## config.mk

```make
export PLATFORM = ihp-sg13g2
export DESIGN_NAME = if_fetch_redirect_flat
export DESIGN_NICKNAME = d
export VERILOG_FILES = /design/src/rtl/if_fetch_redirect_if.sv /design/src/rtl/if_fetch_redirect.sv /design/src/flat_wrapper.sv
export SDC_FILE = /design/constraint.sdc
export NUM_CORES = 1
export LEC_CHECK = 0
export ABC_AREA = 1
export BUFFER_PORTS_ARGS = -buffer_cell sg13g2_buf_4
export CORE_ASPECT_RATIO = 0.6
export CORE_MARGIN = 18
export CORE_UTILIZATION = 43
export DETAILED_ROUTE_END_ITERATION = 10
export HOLD_SLACK_MARGIN = 0.15
export PLACE_DENSITY_LB_ADDON = 0.08
export SLEW_MARGIN = 20
export SYNTH_ARGS = -nofsm -noshare
export SYNTH_HDL_FRONTEND = slang
export SYNTH_SLANG_ARGS = --single-unit
```

## constraint.sdc

```tcl
create_clock -name clk -period 1.8 [get_ports clk]
set_input_delay 0.36 -clock clk [delete_from_list [all_inputs] [get_ports clk]]
set_output_delay 0.36 -clock clk [all_outputs]
set_load 0.02 [all_outputs]
```

## src/rtl/if_fetch_redirect_if.sv

```systemverilog
// Instruction-memory read handshake between the IF fetch unit and the memory.
// master: fetch unit (issues reads), slave: instruction memory (responds).
interface if_fetch_redirect_if;
  logic        imem_read;
  logic [15:0] imem_address;
  logic        imem_resp;
  logic [15:0] imem_rdata;

  modport master (
    output imem_read,
    output imem_address,
    input  imem_resp,
    input  imem_rdata
  );

  modport slave (
    input  imem_read,
    input  imem_address,
    output imem_resp,
    output imem_rdata
  );
endinterface

```

## src/rtl/if_fetch_redirect.sv

```systemverilog
// IF-stage fetch and PC unit for the LC-3b pipeline.
// Owns the PC, issues instruction-memory reads (at most one outstanding),
// presents fetched words to IF/ID through a one-entry output register backed
// by a one-entry skid buffer, and redirects fetch on a taken EX branch.
// A redirect that lands while a read is outstanding is parked in pend_pc_r;
// the read is allowed to finish at its original address and its data dropped.
// Optional feature macro: FETCH_PERF_CNT_EN adds perf_redirects/perf_squashed.
module if_fetch_redirect #(
  parameter logic [15:0] RESET_PC = 16'h0000
) (
  input  logic                 clk,
  input  logic                 rst,
  input  logic                 branch_enable,
  input  logic [15:0]          br_addr,
  input  logic                 stall,
  if_fetch_redirect_if.master  imem,
  output logic                 if_valid,
  output logic [15:0]          if_pc,
  output logic [15:0]          if_pc_plus2,
  output logic [15:0]          if_ir,
  output logic                 flush
`ifdef FETCH_PERF_CNT_EN
  ,
  output logic [31:0]          perf_redirects,
  output logic [31:0]          perf_squashed
`endif
);

  typedef enum logic [1:0] {
    ST_REQ     = 2'd0,
    ST_DISCARD = 2'd1,
    ST_HOLD    = 2'd2
  } state_t;

  state_t      state_r;
  state_t      state_n;
  logic [15:0] pc_r;
  logic [15:0] pc_n;
  logic [15:0] pend_pc_r;
  logic [15:0] pend_pc_n;
  logic [15:0] pc_plus2_s;

  logic        if_valid_r;
  logic [15:0] if_pc_r;
  logic [15:0] if_pc_plus2_r;
  logic [15:0] if_ir_r;

  logic        skid_valid_r;
  logic [15:0] skid_pc_r;
  logic [15:0] skid_ir_r;

  logic        can_load_s;
  logic        consume_s;
  logic        out_load_mem_s;
  logic        out_load_skid_s;
  logic        skid_load_s;
  logic        drop_resp_s;

  assign pc_plus2_s = pc_r + 16'd2;
  // Output register may take a new word when it is empty or drained this edge.
  assign can_load_s = !if_valid_r || !stall;
  assign consume_s  = if_valid_r && !stall;

  assign if_valid    = if_valid_r;
  assign if_pc       = if_pc_r;
  assign if_pc_plus2 = if_pc_plus2_r;
  assign if_ir       = if_ir_r;

  // FSM state register.
  always_ff @(posedge clk) begin
    if (rst) begin
      state_r <= ST_REQ;
    end else begin
      state_r <= state_n;
    end
  end

  // Next-state, next-PC and datapath load decisions.
  always_comb begin
    state_n         = state_r;
    pc_n            = pc_r;
    pend_pc_n       = pend_pc_r;
    out_load_mem_s  = 1'b0;
    out_load_skid_s = 1'b0;
    skid_load_s     = 1'b0;
    drop_resp_s     = 1'b0;
    case (state_r)
      ST_REQ: begin
        if (imem.imem_resp && branch_enable) begin
          // Redirect beats a same-cycle response; the word is dropped.
          drop_resp_s = 1'b1;
          pc_n        = br_addr;
          state_n     = ST_REQ;
        end else if (imem.imem_resp) begin
          pc_n = pc_plus2_s;
          if (can_load_s) begin
            out_load_mem_s = 1'b1;
            state_n        = ST_REQ;
          end else begin
            skid_load_s = 1'b1;
            state_n     = ST_HOLD;
          end
        end else if (branch_enable) begin
          // Address must stay put until the memory answers.
          pend_pc_n = br_addr;
          state_n   = ST_DISCARD;
        end else begin
          state_n = ST_REQ;
        end
      end
      ST_DISCARD: begin
        // Youngest redirect wins.
        if (branch_enable) begin
          pend_pc_n = br_addr;
        end else begin
          pend_pc_n = pend_pc_r;
        end
        if (imem.imem_resp) begin
          drop_resp_s = 1'b1;
          state_n     = ST_REQ;
          if (branch_enable) begin
            pc_n = br_addr;
          end else begin
            pc_n = pend_pc_r;
          end
        end else begin
          state_n = ST_DISCARD;
        end
      end
      ST_HOLD: begin
        if (branch_enable) begin
          pc_n    = br_addr;
          state_n = ST_REQ;
        end else if (!stall) begin
          out_load_skid_s = 1'b1;
          state_n         = ST_REQ;
        end else begin
          state_n = ST_HOLD;
        end
      end
      default: begin
        state_n = ST_REQ;
      end
    endcase
  end

  // FSM outputs: memory request, address and pipeline flush.
  always_comb begin
    imem.imem_read    = 1'b0;
    imem.imem_address = pc_r;
    flush             = branch_enable;
    case (state_r)
      ST_REQ:     imem.imem_read = !rst;
      ST_DISCARD: imem.imem_read = !rst;
      ST_HOLD:    imem.imem_read = 1'b0;
      default:    imem.imem_read = 1'b0;
    endcase
  end

  // PC and parked redirect target.
  always_ff @(posedge clk) begin
    if (rst) begin
      pc_r      <= RESET_PC;
      pend_pc_r <= 16'h0000;
    end else begin
      pc_r      <= pc_n;
      pend_pc_r <= pend_pc_n;
    end
  end

  // IF/ID output register: redirect clears, refill beats consume.
  always_ff @(posedge clk) begin
    if (rst) begin
      if_valid_r    <= 1'b0;
      if_pc_r       <= 16'h0000;
      if_pc_plus2_r <= 16'h0000;
      if_ir_r       <= 16'h0000;
    end else if (branch_enable) begin
      if_valid_r <= 1'b0;
    end else if (out_load_mem_s) begin
      if_valid_r    <= 1'b1;
      if_pc_r       <= pc_r;
      if_pc_plus2_r <= pc_plus2_s;
      if_ir_r       <= imem.imem_rdata;
    end else if (out_load_skid_s) begin
      if_valid_r    <= 1'b1;
      if_pc_r       <= skid_pc_r;
      if_pc_plus2_r <= skid_pc_r + 16'd2;
      if_ir_r       <= skid_ir_r;
    end else if (consume_s) begin
      if_valid_r <= 1'b0;
    end
  end

  // Skid buffer: catches a response while the output register is stalled.
  always_ff @(posedge clk) begin
    if (rst) begin
      skid_valid_r <= 1'b0;
      skid_pc_r    <= 16'h0000;
      skid_ir_r    <= 16'h0000;
    end else if (branch_enable) begin
      skid_valid_r <= 1'b0;
    end else if (skid_load_s) begin
      skid_valid_r <= 1'b1;
      skid_pc_r    <= pc_r;
      skid_ir_r    <= imem.imem_rdata;
    end else if (out_load_skid_s) begin
      skid_valid_r <= 1'b0;
    end
  end

`ifdef FETCH_PERF_CNT_EN
  logic [31:0] perf_redirects_r;
  logic [31:0] perf_squashed_r;
  logic [1:0]  squash_inc_s;
  logic [32:0] redir_sum_s;
  logic [32:0] squash_sum_s;

  assign perf_redirects = perf_redirects_r;
  assign perf_squashed  = perf_squashed_r;

  // Per-cycle squash count: dropped response plus valid entries a redirect kills.
  always_comb begin
    squash_inc_s = {1'b0, drop_resp_s}
                 + {1'b0, branch_enable & if_valid_r}
                 + {1'b0, branch_enable & skid_valid_r};
    redir_sum_s  = {1'b0, perf_redirects_r} + {32'd0, branch_enable};
    squash_sum_s = {1'b0, perf_squashed_r} + {31'd0, squash_inc_s};
  end

  // Saturating performance counters.
  always_ff @(posedge clk) begin
    if (rst) begin
      perf_redirects_r <= 32'd0;
      perf_squashed_r  <= 32'd0;
    end else begin
      perf_redirects_r <= redir_sum_s[32]  ? 32'hFFFF_FFFF : redir_sum_s[31:0];
      perf_squashed_r  <= squash_sum_s[32] ? 32'hFFFF_FFFF : squash_sum_s[31:0];
    end
  end
`endif

endmodule

```

## src/flat_wrapper.sv

```systemverilog
// flat-port wrapper written by rule: the top's interface ports become plain ports
module if_fetch_redirect_flat 
#(
  parameter logic [15:0] RESET_PC = 16'h0000
)
  (clk, rst, branch_enable, br_addr, stall, if_valid, if_pc, if_pc_plus2, if_ir, flush, imem_imem_read, imem_imem_address, imem_imem_resp, imem_imem_rdata);
  if_fetch_redirect_if imem_i ();
  input  logic clk;
  input  logic rst;
  input  logic branch_enable;
  input  logic [15:0] br_addr;
  input  logic stall;
  output logic if_valid;
  output logic [15:0] if_pc;
  output logic [15:0] if_pc_plus2;
  output logic [15:0] if_ir;
  output logic flush;
  output wire logic [$bits(imem_i.imem_read)-1:0] imem_imem_read;
  output wire logic [$bits(imem_i.imem_address)-1:0] imem_imem_address;
  input wire logic [$bits(imem_i.imem_resp)-1:0] imem_imem_resp;
  input wire logic [$bits(imem_i.imem_rdata)-1:0] imem_imem_rdata;
  assign imem_imem_read = imem_i.imem_read;
  assign imem_imem_address = imem_i.imem_address;
  assign imem_i.imem_resp = imem_imem_resp;
  assign imem_i.imem_rdata = imem_imem_rdata;
  if_fetch_redirect #(.RESET_PC(RESET_PC)) u_core (.clk(clk), .rst(rst), .branch_enable(branch_enable), .br_addr(br_addr), .stall(stall), .imem(imem_i), .if_valid(if_valid), .if_pc(if_pc), .if_pc_plus2(if_pc_plus2), .if_ir(if_ir), .flush(flush));
endmodule
```

; ---- After elaboration in Yosys (flattened, before gate mapping)
; Cells that the tools add are included.
[classes]
n_addsub = 2
n_bitwise = 1
n_reduce_logical = 17
eq_ne = 7
n_mux = 38
[op_table]
columns = operator, count
row1 = $mux W16, 13
row2 = $pmux W16 S3, 1
row3 = $add A16 B2 Y16 const B, 2
row4 = $pmux W16 S2, 1
row5 = $mux W1, 17
row6 = $mux W2, 5
row7 = $ne A2 B2 Y1 const B, 4
row8 = $pmux W2 S3, 1
row9 = $reduce_bool A3 Y1, 2
row10 = $reduce_and A2 Y1, 2
row11 = $reduce_and A4 Y1, 1
row12 = $reduce_bool A2 Y1, 2
row13 = $reduce_or A2 Y1, 2
row14 = $logic_not A1 Y1, 3
row15 = $ne A3 B2 Y1 const B, 1
row16 = $reduce_and A3 Y1, 1
row17 = $eq A2 B1 Y1 const B, 1
row18 = $eq A2 B2 Y1 const B, 1
row19 = $logic_and A1 B1 Y1, 2
row20 = $logic_not A2 Y1, 1
row21 = $logic_or A1 B1 Y1, 1
row22 = $not A1 Y1, 1
[word_totals]
out_inout_bits = 67
inputBits = 37
wordCells = 74
ff_bits = 115

; ---- Longest topological paths before layout
; Gate-level depths: netlist (run 1).
[depth]
ltp_word = 8
ltp_mapped = 16
ltp_nobuf = 15

; ---- Worst setup path before layout (run 1)
; OpenSTA, ideal clock, no wires.
[synth_path]
path_type = reg2reg
from = register u_core.pc_r[2] (netlist: u_core.imem.imem_address[2])
to = register u_core.if_pc_plus2_r[14] (netlist: u_core.if_pc_plus2[14])
period_less_slack_ns = 1.574
arrival_time_ns = 1.455
path_buffers = 1
setup_time_ns = 0.119
t_required_ns = 1.681
slack_ns = 0.226
stages_incl_launch_ff = 11
path_cell_list = dfrbpq_1 -> nand2_2 -> nor3_2 -> nand4_1 -> nor3_2 -> nand3_1 -> buf_4 -> nor3_2 -> xor2_1 -> a21oi_1 -> nor2_2
[synth_via]
elab_chain_len = 2
[synth_lines]
columns = item, line_no
row1 = "start, declared", if_fetch_redirect.sv:37  ; logic [15:0] pc_r;
row2 = "start signal, assigned", if_fetch_redirect.sv:166  ; pc_r <= pc_n;
row3 = $add A16 B2 Y16, if_fetch_redirect.sv:59  ; assign pc_plus2_s = pc_r + 16'd2;
row4 = $mux W16, if_fetch_redirect.sv:180  ; end else if (out_load_mem_s) begin
row5 = "end signal, assigned", if_fetch_redirect.sv:183  ; if_pc_plus2_r <= pc_plus2_s;
row6 = "end signal, assigned", if_fetch_redirect.sv:188  ; if_pc_plus2_r <= skid_pc_r + 16'd2;
row7 = "end, declared", if_fetch_redirect.sv:45  ; logic [15:0] if_pc_plus2_r;
; No other way between the ends.
; A chain may end at the register's enable or synchronous reset.

; ---- Final worst setup path (run 1)
[layout_path]
from = input port imem_imem_resp
to = register u_core.if_ir_r[10] (netlist: u_core.if_ir[10])
[layout_via]
elab_chain_len = 5
elab_cells_between_ends = 7
cone_classes = 4 x mux / 3 x reduce/logical
[layout_lines]
columns = item, line_no
row1 = "start, declared", flat_wrapper.sv:20  ; input wire logic [$bits(imem_i.imem_resp)-1:0] imem_imem_resp;
row2 = $mux W1 / $logic_and A1 B1 Y1 (equally long branches), "if_fetch_redirect.sv:94, if_fetch_redirect.sv:89"
row3 = $mux W1 *, if_fetch_redirect.sv:89  ; if (imem.imem_resp && branch_enable) begin
row4 = $mux W1 *, if_fetch_redirect.sv:87  ; case (state_r)
row5 = $reduce_bool A2 Y1 (no line), -
row6 = $reduce_and A2 Y1 (no line), -
row7 = "end signal, assigned", if_fetch_redirect.sv:184  ; if_ir_r <= imem.imem_rdata;
row8 = "end signal, assigned", if_fetch_redirect.sv:189  ; if_ir_r <= skid_ir_r;
row9 = "end, declared", if_fetch_redirect.sv:46  ; logic [15:0] if_ir_r;
; Every way passes the cells marked *; elsewhere a longest branch is shown, timed or not.

==> metrics.md, run 1 <==
| Metric | Value |
|---|---|
| Clock period minus final worst setup slack | `1.618 ns` |
| Layout Utilization | `62.22%` |
| Cts bufs inserted | `49` |
| Fmax | `618.1 MHz` |
| Largest net degree at the start of global routing | `17` |
| Worst-skew pair later-pin latency | `0.36 ns` |
| H-tree depth | `5` |
| Switching Fraction | `18.05%` |
| Final worst setup slack | `0.1823 ns` |
| Gr ovfl total | `0` |
| Lkg Pwr | `0.6576 uW` |
| Hold path depth | `3` |
| Failing checks | `fanout limit` |
| Status | `finished, violations left` |
| Hold Crit Start | `imem_imem_rdata[1]` |
| Area occupied by multi-input gates | `0.004008 mm2` |
| DRT Pass-1 Iters | `4` |
| Pwr Total | `7844 uW` |
| Syn avg cell area | `15.61 um2` |
| Max-cap violations | `0` |
| CTS Buffer Depth | `3` |
| R2r setup slk | `0.19 ns` |
| Die Y-Extent | `156.6 um` |
| Critical R2R Capture | `u_core.if_pc_plus2[15]` |
| Vias in the first global route | `5770` |
| Ys Warns | `1` |
| Crit Path Class | `primary input to flop` |
| Global-route wire length before repair | `39.59 mm` |
| CTS tree | `done` |
| Post-DP HPWL | `19.79 mm` |
| #FFs+latches synth | `114` |
| Period utilization | `89.87%` |
| Sink Count | `114` |
| CTS clk-pin slew, worst paths | `0.02 ns` |
| CTS root buffer | `buf_8` |
| Initial antenna violation count | `0` |
| Worst rel slew slack | `85.85%` |
| Power Internal | `6427 uW` |
| Post-synthesis sequential area ratio | `53.57%` |
| Logic gate share of total power | `6.7%` |
| Total number of vias | `5527` |
| Setup-failing EPs final | `0` |
| Post-Place Cell Area | `0.01297 mm2` |
| Hold endpoint | `u_core.skid_ir_r[1]` |
| Tot GR Track Use | `9.195%` |
| Setup total negative slack | `0 ns` |
| Share of cells above drive strength 1 | `18.16%` |
| Syn-to-layout area delta | `40.28%` |
| N_taps | `0` |
| Starting Density | `44.35%` |
| Fin nets | `1005` |
| Post-Syn Area | `0.01043 mm2` |
| Drt drc | `0` |
| Die area | `0.03712 mm2` |
| Fin. Hold Viols | `0` |
| Worst R2R Start | `u_core.skid_pc_r[2]` |
| Antenna diodes | `0` |
| Port Buf Inserts | `103` |
| Power density cells | `536.2 mW/mm2` |
| Finished Cell Area | `0.01463 mm2` |
| Core area | `0.02351 mm2` |
| Fill cell count | `1211` |
| Slew @ Worst Pin | `0.3548 ns` |
| Clk pwr share | `47.1%` |
| Rows | `31` |
| Wire length per cell | `25.69 um` |
| Startpoint Class | `primary input` |
| Post-synth cell types | `26` |
| CP required | `2.03 ns` |
| Data arrival time of the critical path | `1.84 ns` |
| IO Pins | `104` |
| Aggregate routed wire length | `25.18 mm` |
| Antenna Violating Nets Remaining | `0` |
| Routability Congestion | `0.4861` |
| Critical path fanouts, max | `8` |
| Pre-CTS WS | `-0.02802 ns` |
| Switch Pwr | `1416 uW` |
| Peak supply drop | `0.01001 V` |
| Final slew viol count | `0` |
| RSZ-0062 raised after global routing | `false` |
| Clock Skews | `0.005310 ns` |
| Area occupied by registers | `0.005585 mm2` |
| Via density per instance | `5.640` |
| Synth Instances | `668` |
| Worst setup EP type | `flop` |
| Reg2reg path depth | `15` |
| Hold Crit Class | `primary input to flop` |
| DR iter-0 viols | `298` |
| Flop pwr share | `46.2%` |
| Max-fanout violation count | `1` |
| Die width | `237.0 um` |
[layout by cell type, fill, tap and decap left out]
cell           Yosys  final
nor2_1            25     23
inv_2              1      1
nor4_1             1      1
a21o_1             3      3
a221oi_1          24     24
buf_4              2    106
nand4_1            1      1
nand2_1           75     73
buf_1             47     75
dlygate4sd3_1      0      1
xnor2_1           13     13
xor2_1             3      3
nor2_2             3      5
buf_2              5      6
nand3b_1           2      2
nand2_2            3      5
o21ai_1           88     88
a22oi_1           42     42
tiehi              1    114
nand3_1           10     10
nor3_1             4      4
buf_16             0     16
dfrbpq_1         114    114
nor3_2             4      4
inv_1             77     91
nand2b_1           3      3
nor2b_1            4      4
buf_8              0     35
a21oi_1          113    113
[cells by family (layout without fill, tap and decap cells)]
logic type             after synthesis  after routing  share of synthesized area [%]
buffers and inverters              132            331                          8.075
other                                1            114                        0.06961
AO/OA/AOI/OAI                      270            270                          25.57
flip-flops                         114            114                          53.57
AND/OR/NAND/NOR                    135            135                          10.49
XOR/XNOR                            16             16                          2.228
[per-layer routing]
metal	up-vias	global-route usage, %	wire [um]
Metal4	0	0	393
Metal2	2536	21.33	12640
Metal1	2896	-	-
Metal3	95	15.99	12150
Metal5	-	0	0
[metrics by stage]
| step | hold slack (ns) | std cells |
|---|---|---|
| 2_1_floorplan | 0.2670 | 781 |
| 3_3_place_gp | 0.2773 | 911 |
| 3_5_place_dp | 0.2819 | 911 |
| 5_1_grt | 0.1810 | 980 |
| 6_report | 0.2056 | 980 |
| 4_1_cts | 0.1847 | 977 |
[layout make-up]
class | instances | area share [%]
sequential | 114 | 38.18
multi-input combinational | 421 | 27.40
timing repair buffer | 190 | 15.05
clock buffer | 49 | 10.28
tie | 114 | 5.656
inverter | 78 | 2.915
clock inverter | 14 | 0.5210
[cells in the mapped netlist]
| cell type | count | area [um2] |
|---|---|---|
| nor4_1 | 1 | 10.89 |
| nor3_2 | 4 | 65.32 |
| nor3_1 | 4 | 36.29 |
| buf_2 | 5 | 45.36 |
| a221oi_1 | 24 | 348.4 |
| nor2_2 | 3 | 32.66 |
| a21o_1 | 3 | 38.10 |
| tiehi | 1 | 7.258 |
| buf_4 | 2 | 29.03 |
| nand2_2 | 3 | 32.66 |
| nor2b_1 | 4 | 36.29 |
| dfrbpq_1 | 114 | 5585 |
| nand2b_1 | 3 | 27.22 |
| nand3_1 | 10 | 90.72 |
| nor2_1 | 25 | 181.4 |
| o21ai_1 | 88 | 798.3 |
| a22oi_1 | 42 | 455.6 |
| a21oi_1 | 113 | 1025 |
| inv_2 | 1 | 7.258 |
| nand3b_1 | 2 | 25.40 |
| xor2_1 | 3 | 43.55 |
| nand2_1 | 75 | 544.3 |
| xnor2_1 | 13 | 188.7 |
| nand4_1 | 1 | 10.89 |
| buf_1 | 47 | 341.1 |
| inv_1 | 77 | 419.1 |
[how the worst max path moves through the flow]
stage / startpoint / endpoint / slack (ns) / cells after the start
after global placement: u_core.skid_pc_r[2] / u_core.if_pc_plus2[15] / 0.03 / 14
after floorplan: u_core.imem.imem_address[2] / u_core.if_pc_plus2[14] / 0.23 / 10
after global routing: u_core.skid_pc_r[2] / u_core.if_pc_plus2[15] / 0.03 / 15
after CTS: u_core.skid_pc_r[1] / u_core.if_pc_plus2[15] / 0.02 / 14
final: imem_imem_resp / u_core.if_ir[10] / 0.18 / 12
after detailed placement: u_core.skid_pc_r[1] / u_core.if_pc_plus2[15] / -0.03 / 14
[power by group through the flow]
stage	clock (uW)	combinational (uW)	sequential [uW]
2_1_floorplan	0	236	3670
3_3_place_gp	0	513	3650
3_5_place_dp	0	520	3650
4_1_cts	3710	524	3630
5_1_grt	3880	584	3630
6_report	3690	528	3630
[worst max-delay path: stages]
cell,delay [ns]
dlygate4sd3_1,0.36
buf_4,0.09
nand2_1,0.05
nor2_1,0.05
nand2_1,0.06
inv_2,0.04
nor2_1,0.07
buf_1,0.18
buf_1,0.21
buf_1,0.21
nand2_1,0.08
a21oi_1,0.09
[flip-flops by register name, summed over array words and instances, names as in the netlist]
signal / flops
u_core.if_ir: 16
u_core.if_pc: 15
u_core.if_pc_plus2: 16
u_core.if_valid: 1
u_core.imem.imem_address: 16
u_core.pend_pc_r: 16
u_core.skid_ir_r: 16
u_core.skid_pc_r: 16
u_core.state_r: 2
[what timing repair did]
action	in CTS	in global routing
setup endpoints to repair	2	5
resized for setup	0	4
gates cloned	0	0
pin swaps	0	1
hold endpoints to repair	1	0
hold buffers	1	0
setup buffers	2	3
(Power assumes the default switching activity.)
==> run 2: changes to the inputs <==
--- a/config.mk
+++ b/config.mk
@@ -17,3 +17,4 @@
 export SYNTH_ARGS = -nofsm -noshare
 export SYNTH_HDL_FRONTEND = slang
 export SYNTH_SLANG_ARGS = --single-unit
+export TNS_END_PERCENT = 50
==> constraint.sdc (replaced) <==
create_clock -name clk -period 1.8 [get_ports clk]
set_input_delay 0.27 -clock clk [delete_from_list [all_inputs] [get_ports clk]]
set_output_delay 0.27 -clock clk [all_outputs]
set_load 0.02 [all_outputs]
==> metrics.md, run 2 (synthesized netlist as in run 1, its figures left out) <==
| Metric | Value |
|---|---|
| Largest net degree at the start of global routing | `17 (unchanged)` |
| Initial antenna violation count | `0 (unchanged)` |
| Max-fanout violation count | `1 (unchanged)` |
| Sink Count | `114 (unchanged)` |
| Crit Path Class | `flop to flop (was primary input to flop)` |
| Antenna diodes | `0 (unchanged)` |
| Data arrival time of the critical path | `1.93 ns (was 1.84 ns)` |
| Die Y-Extent | `156.6 um (unchanged)` |
| Gr ovfl total | `0 (unchanged)` |
| CP Cell Sequence | `nand2_1 -> nor2_2 -> nand2_2 -> nor2_2 -> nand2_2 -> nor2_2 -> nand2_2 -> nor2_2 -> nand3_1 -> buf_1 -> nor2_1 -> nand2_1 -> nand2_1 -> nand3_1 -> nand2b_1 -> nor2_2 (was dlygate4sd3_1 -> buf_4 -> nand2_1 -> nor2_1 -> nand2_1 -> inv_2 -> nor2_1 -> buf_1 -> buf_1 -> buf_1 -> nand2_1 -> a21oi_1)` |
| Starting Density | `44.35% (unchanged)` |
| Placed Instances | `907 (was 911)` |
| Peak supply drop | `0.01498 V (was 0.01001 V)` |
| CTS root buffer | `buf_8 (unchanged)` |
| Lkg Pwr | `0.6418 uW (was 0.6576 uW)` |
| Global-route wire length before repair | `39.25 mm (was 39.59 mm)` |
| Post-DP HPWL | `19.72 mm (was 19.79 mm)` |
| Top delay family on crit path | `simple AND/OR/NAND/NOR gates (was buffers and inverters)` |
| Clock period minus final worst setup slack | `1.686 ns (was 1.618 ns)` |
| Tot GR Track Use | `9.104% (was 9.195%)` |
| IO Pins | `104 (unchanged)` |
| CP dominant cell by count | `nor2_2` |
| Critical R2R Capture | `u_core.if_pc_plus2[14] (was u_core.if_pc_plus2[15])` |
| Period utilization | `93.66% (was 89.87%)` |
| Most common cell after layout, fill and taps aside | `tiehi` |
| Failing checks | `fanout limit (unchanged)` |
| Worst rel slew slack | `83.83% (was 85.85%)` |
| Crit. Startpoint | `u_core.skid_pc_r[1] (was imem_imem_resp)` |
| Port Buf Inserts | `103 (unchanged)` |
| Max stage delay on crit path | `0.21 ns (was 0.36 ns)` |
| Syn-to-layout area delta | `43.83% (was 40.28%)` |
| Setup-failing EPs final | `0 (unchanged)` |
| Hold path depth | `3 (unchanged)` |
| Max-cap violations | `0 (unchanged)` |
| Worst path bufs/invs | `1 (was 6)` |
| Drt drc | `0 (unchanged)` |
| DRT Pass-1 Iters | `4 (unchanged)` |
| N_taps | `0 (unchanged)` |
| H-tree depth | `5 (unchanged)` |
| DR iter-0 viols | `302 (was 298)` |
| Worst setup EP type | `flop (unchanged)` |
| Critical path fanouts, max | `4 (was 8)` |
| Die area | `0.03712 mm2 (unchanged)` |
| Rows | `31 (unchanged)` |
| Worst R2R Start | `u_core.skid_pc_r[1] (was u_core.skid_pc_r[2])` |
| Routability Congestion | `0.4873 (was 0.4861)` |
| Post-Layout Cell Count | `1002 (was 980)` |
| Clock Skews | `0.007618 ns (was 0.005310 ns)` |
| Pwr Total | `7870 uW (was 7844 uW)` |
| Hold Crit Class | `primary input to flop (unchanged)` |
| Slew @ Worst Pin | `0.4054 ns (was 0.3548 ns)` |
| Aggregate routed wire length | `25.31 mm (was 25.18 mm)` |
| Total number of vias | `5654 (was 5527)` |
| Via density per instance | `5.643 (was 5.640)` |
| Die width | `237.0 um (unchanged)` |
| Fin. Hold Viols | `0 (unchanged)` |
| CTS clk-pin slew, worst paths | `0.02 ns (about the same)` |
| Hold endpoint | `u_core.state_r[0] (was u_core.skid_ir_r[1])` |
| Reg2reg path depth | `16 (was 15)` |
| Worst-skew pair later-pin latency | `0.36 ns (about the same)` |
| CP required | `2.04 ns (was 2.03 ns)` |
| Fmax | `593.1 MHz (was 618.1 MHz)` |
| Slowest-stage cell, CP | `dfrbpq_1 (was dlygate4sd3_1)` |
| Status | `finished, violations left (unchanged)` |
| Hold Crit Start | `branch_enable (was imem_imem_rdata[1])` |
| R2r setup slk | `0.11 ns (was 0.19 ns)` |
| Vias in the first global route | `5862 (was 5770)` |
| Share of cells above drive strength 1 | `17.56% (was 18.16%)` |
| CTS Buffer Depth | `3 (unchanged)` |
| Cts bufs inserted | `49 (unchanged)` |
| Antenna Violating Nets Remaining | `0 (unchanged)` |
| Commonest cells after routing, fill and taps aside | `tiehi (114), a21oi_1 (113), dfrbpq_1 (112), buf_4 (106), inv_1 (91) (was dfrbpq_1 (114), tiehi (114), a21oi_1 (113), buf_4 (106), inv_1 (91))` |
| Fin nets | `1027 (was 1005)` |
| CTS tree | `done (unchanged)` |
| Core area | `0.02351 mm2 (unchanged)` |
| Startpoint Class | `flop (was primary input)` |
| Final slew viol count | `0 (unchanged)` |
| Wire length per cell | `25.26 um (was 25.69 um)` |
| Fill cell count | `1198 (was 1211)` |
| Power density cells | `524.7 mW/mm2 (was 536.2 mW/mm2)` |
==> run 2: repair_timing <==
action | 4_1_cts | 5_1_grt
setup endpoints to repair | 0 | 4
hold endpoints to repair | 39 | 0
setup buffers | 0 | 4
resized for setup | 0 | 5
hold buffers | 28 | 0
==> run 2: area by class of cell <==
type / instances / area, um2 / share of cell area [%]
Clock buffer: 49 / 1504 / 10.03
Clock inverter: 14 / 76.20 / 0.5081
Inverter: 78 / 426.4 / 2.843
Multi-Input combinational cell: 421 / 4004 / 26.70
Sequential cell: 114 / 5588 / 37.26
Tie cell: 114 / 827.4 / 5.517
Timing Repair Buffer: 212 / 2571 / 17.14
==> run 2: worst max path at each step <==
stage                              to  cells after the start  slack (ns)
2_1_floorplan  u_core.if_pc_plus2[14]                     10        0.23
4_1_cts        u_core.if_pc_plus2[15]                     14        0.01
3_5_place_dp   u_core.if_pc_plus2[15]                     14        0.04
5_1_grt        u_core.if_pc_plus2[14]                     16       -0.02
6_report       u_core.if_pc_plus2[14]                     16        0.11
3_3_place_gp   u_core.if_pc_plus2[15]                     14        0.14
==> run 2: per-stage QoR <==
| stage | area (um2) | utilization, % | worst slack [ns] | hold slack (ns) | TNS [ns] |
|---|---|---|---|---|---|
| 2_1_floorplan | 11250 | - | 0.2259 | 0.2670 | 0 |
| 3_3_place_gp | 12920 | 54.94 | 0.1387 | 0.2750 | 0 |
| 3_5_place_dp | 12920 | 54.94 | 0.03930 | 0.2806 | 0 |
| 4_1_cts | 14950 | 63.61 | 0.01101 | 0.1501 | 0 |
| 5_1_grt | 15000 | 63.79 | -0.02458 | 0.1570 | -0.02458 |
| 6_report | 15000 | 63.79 | 0.1141 | 0.1612 | 0 |
==> run 2: worst register-to-register path, stage by stage (launching register included) <==
cell and delay, ns:
dfrbpq_1 0.21, nand2_1 0.10, nor2_2 0.10, nand2_2 0.10, nor2_2 0.11, nand2_2 0.08, nor2_2 0.09, nand2_2 0.07
nor2_2 0.08, nand3_1 0.18, buf_1 0.13, nor2_1 0.06, nand2_1 0.07, nand2_1 0.05, nand3_1 0.07, nand2b_1 0.06
nor2_2 0.03
==> run 2: report_power, final <==
| group | switching, uW | internal (uW) |
|---|---|---|
| Clock | 1040 | 2650 |
| Combinational | 317 | 234 |
| Sequential | 61.7 | 3570 |
| Total | 1420 | 6450 |
==> run 2: routing by layer <==
metal   track usage (%)  wire length (um)
Metal2            21.26             12640
Metal3            15.61             11940
Metal4           0.1429               720
Metal5                0                 7
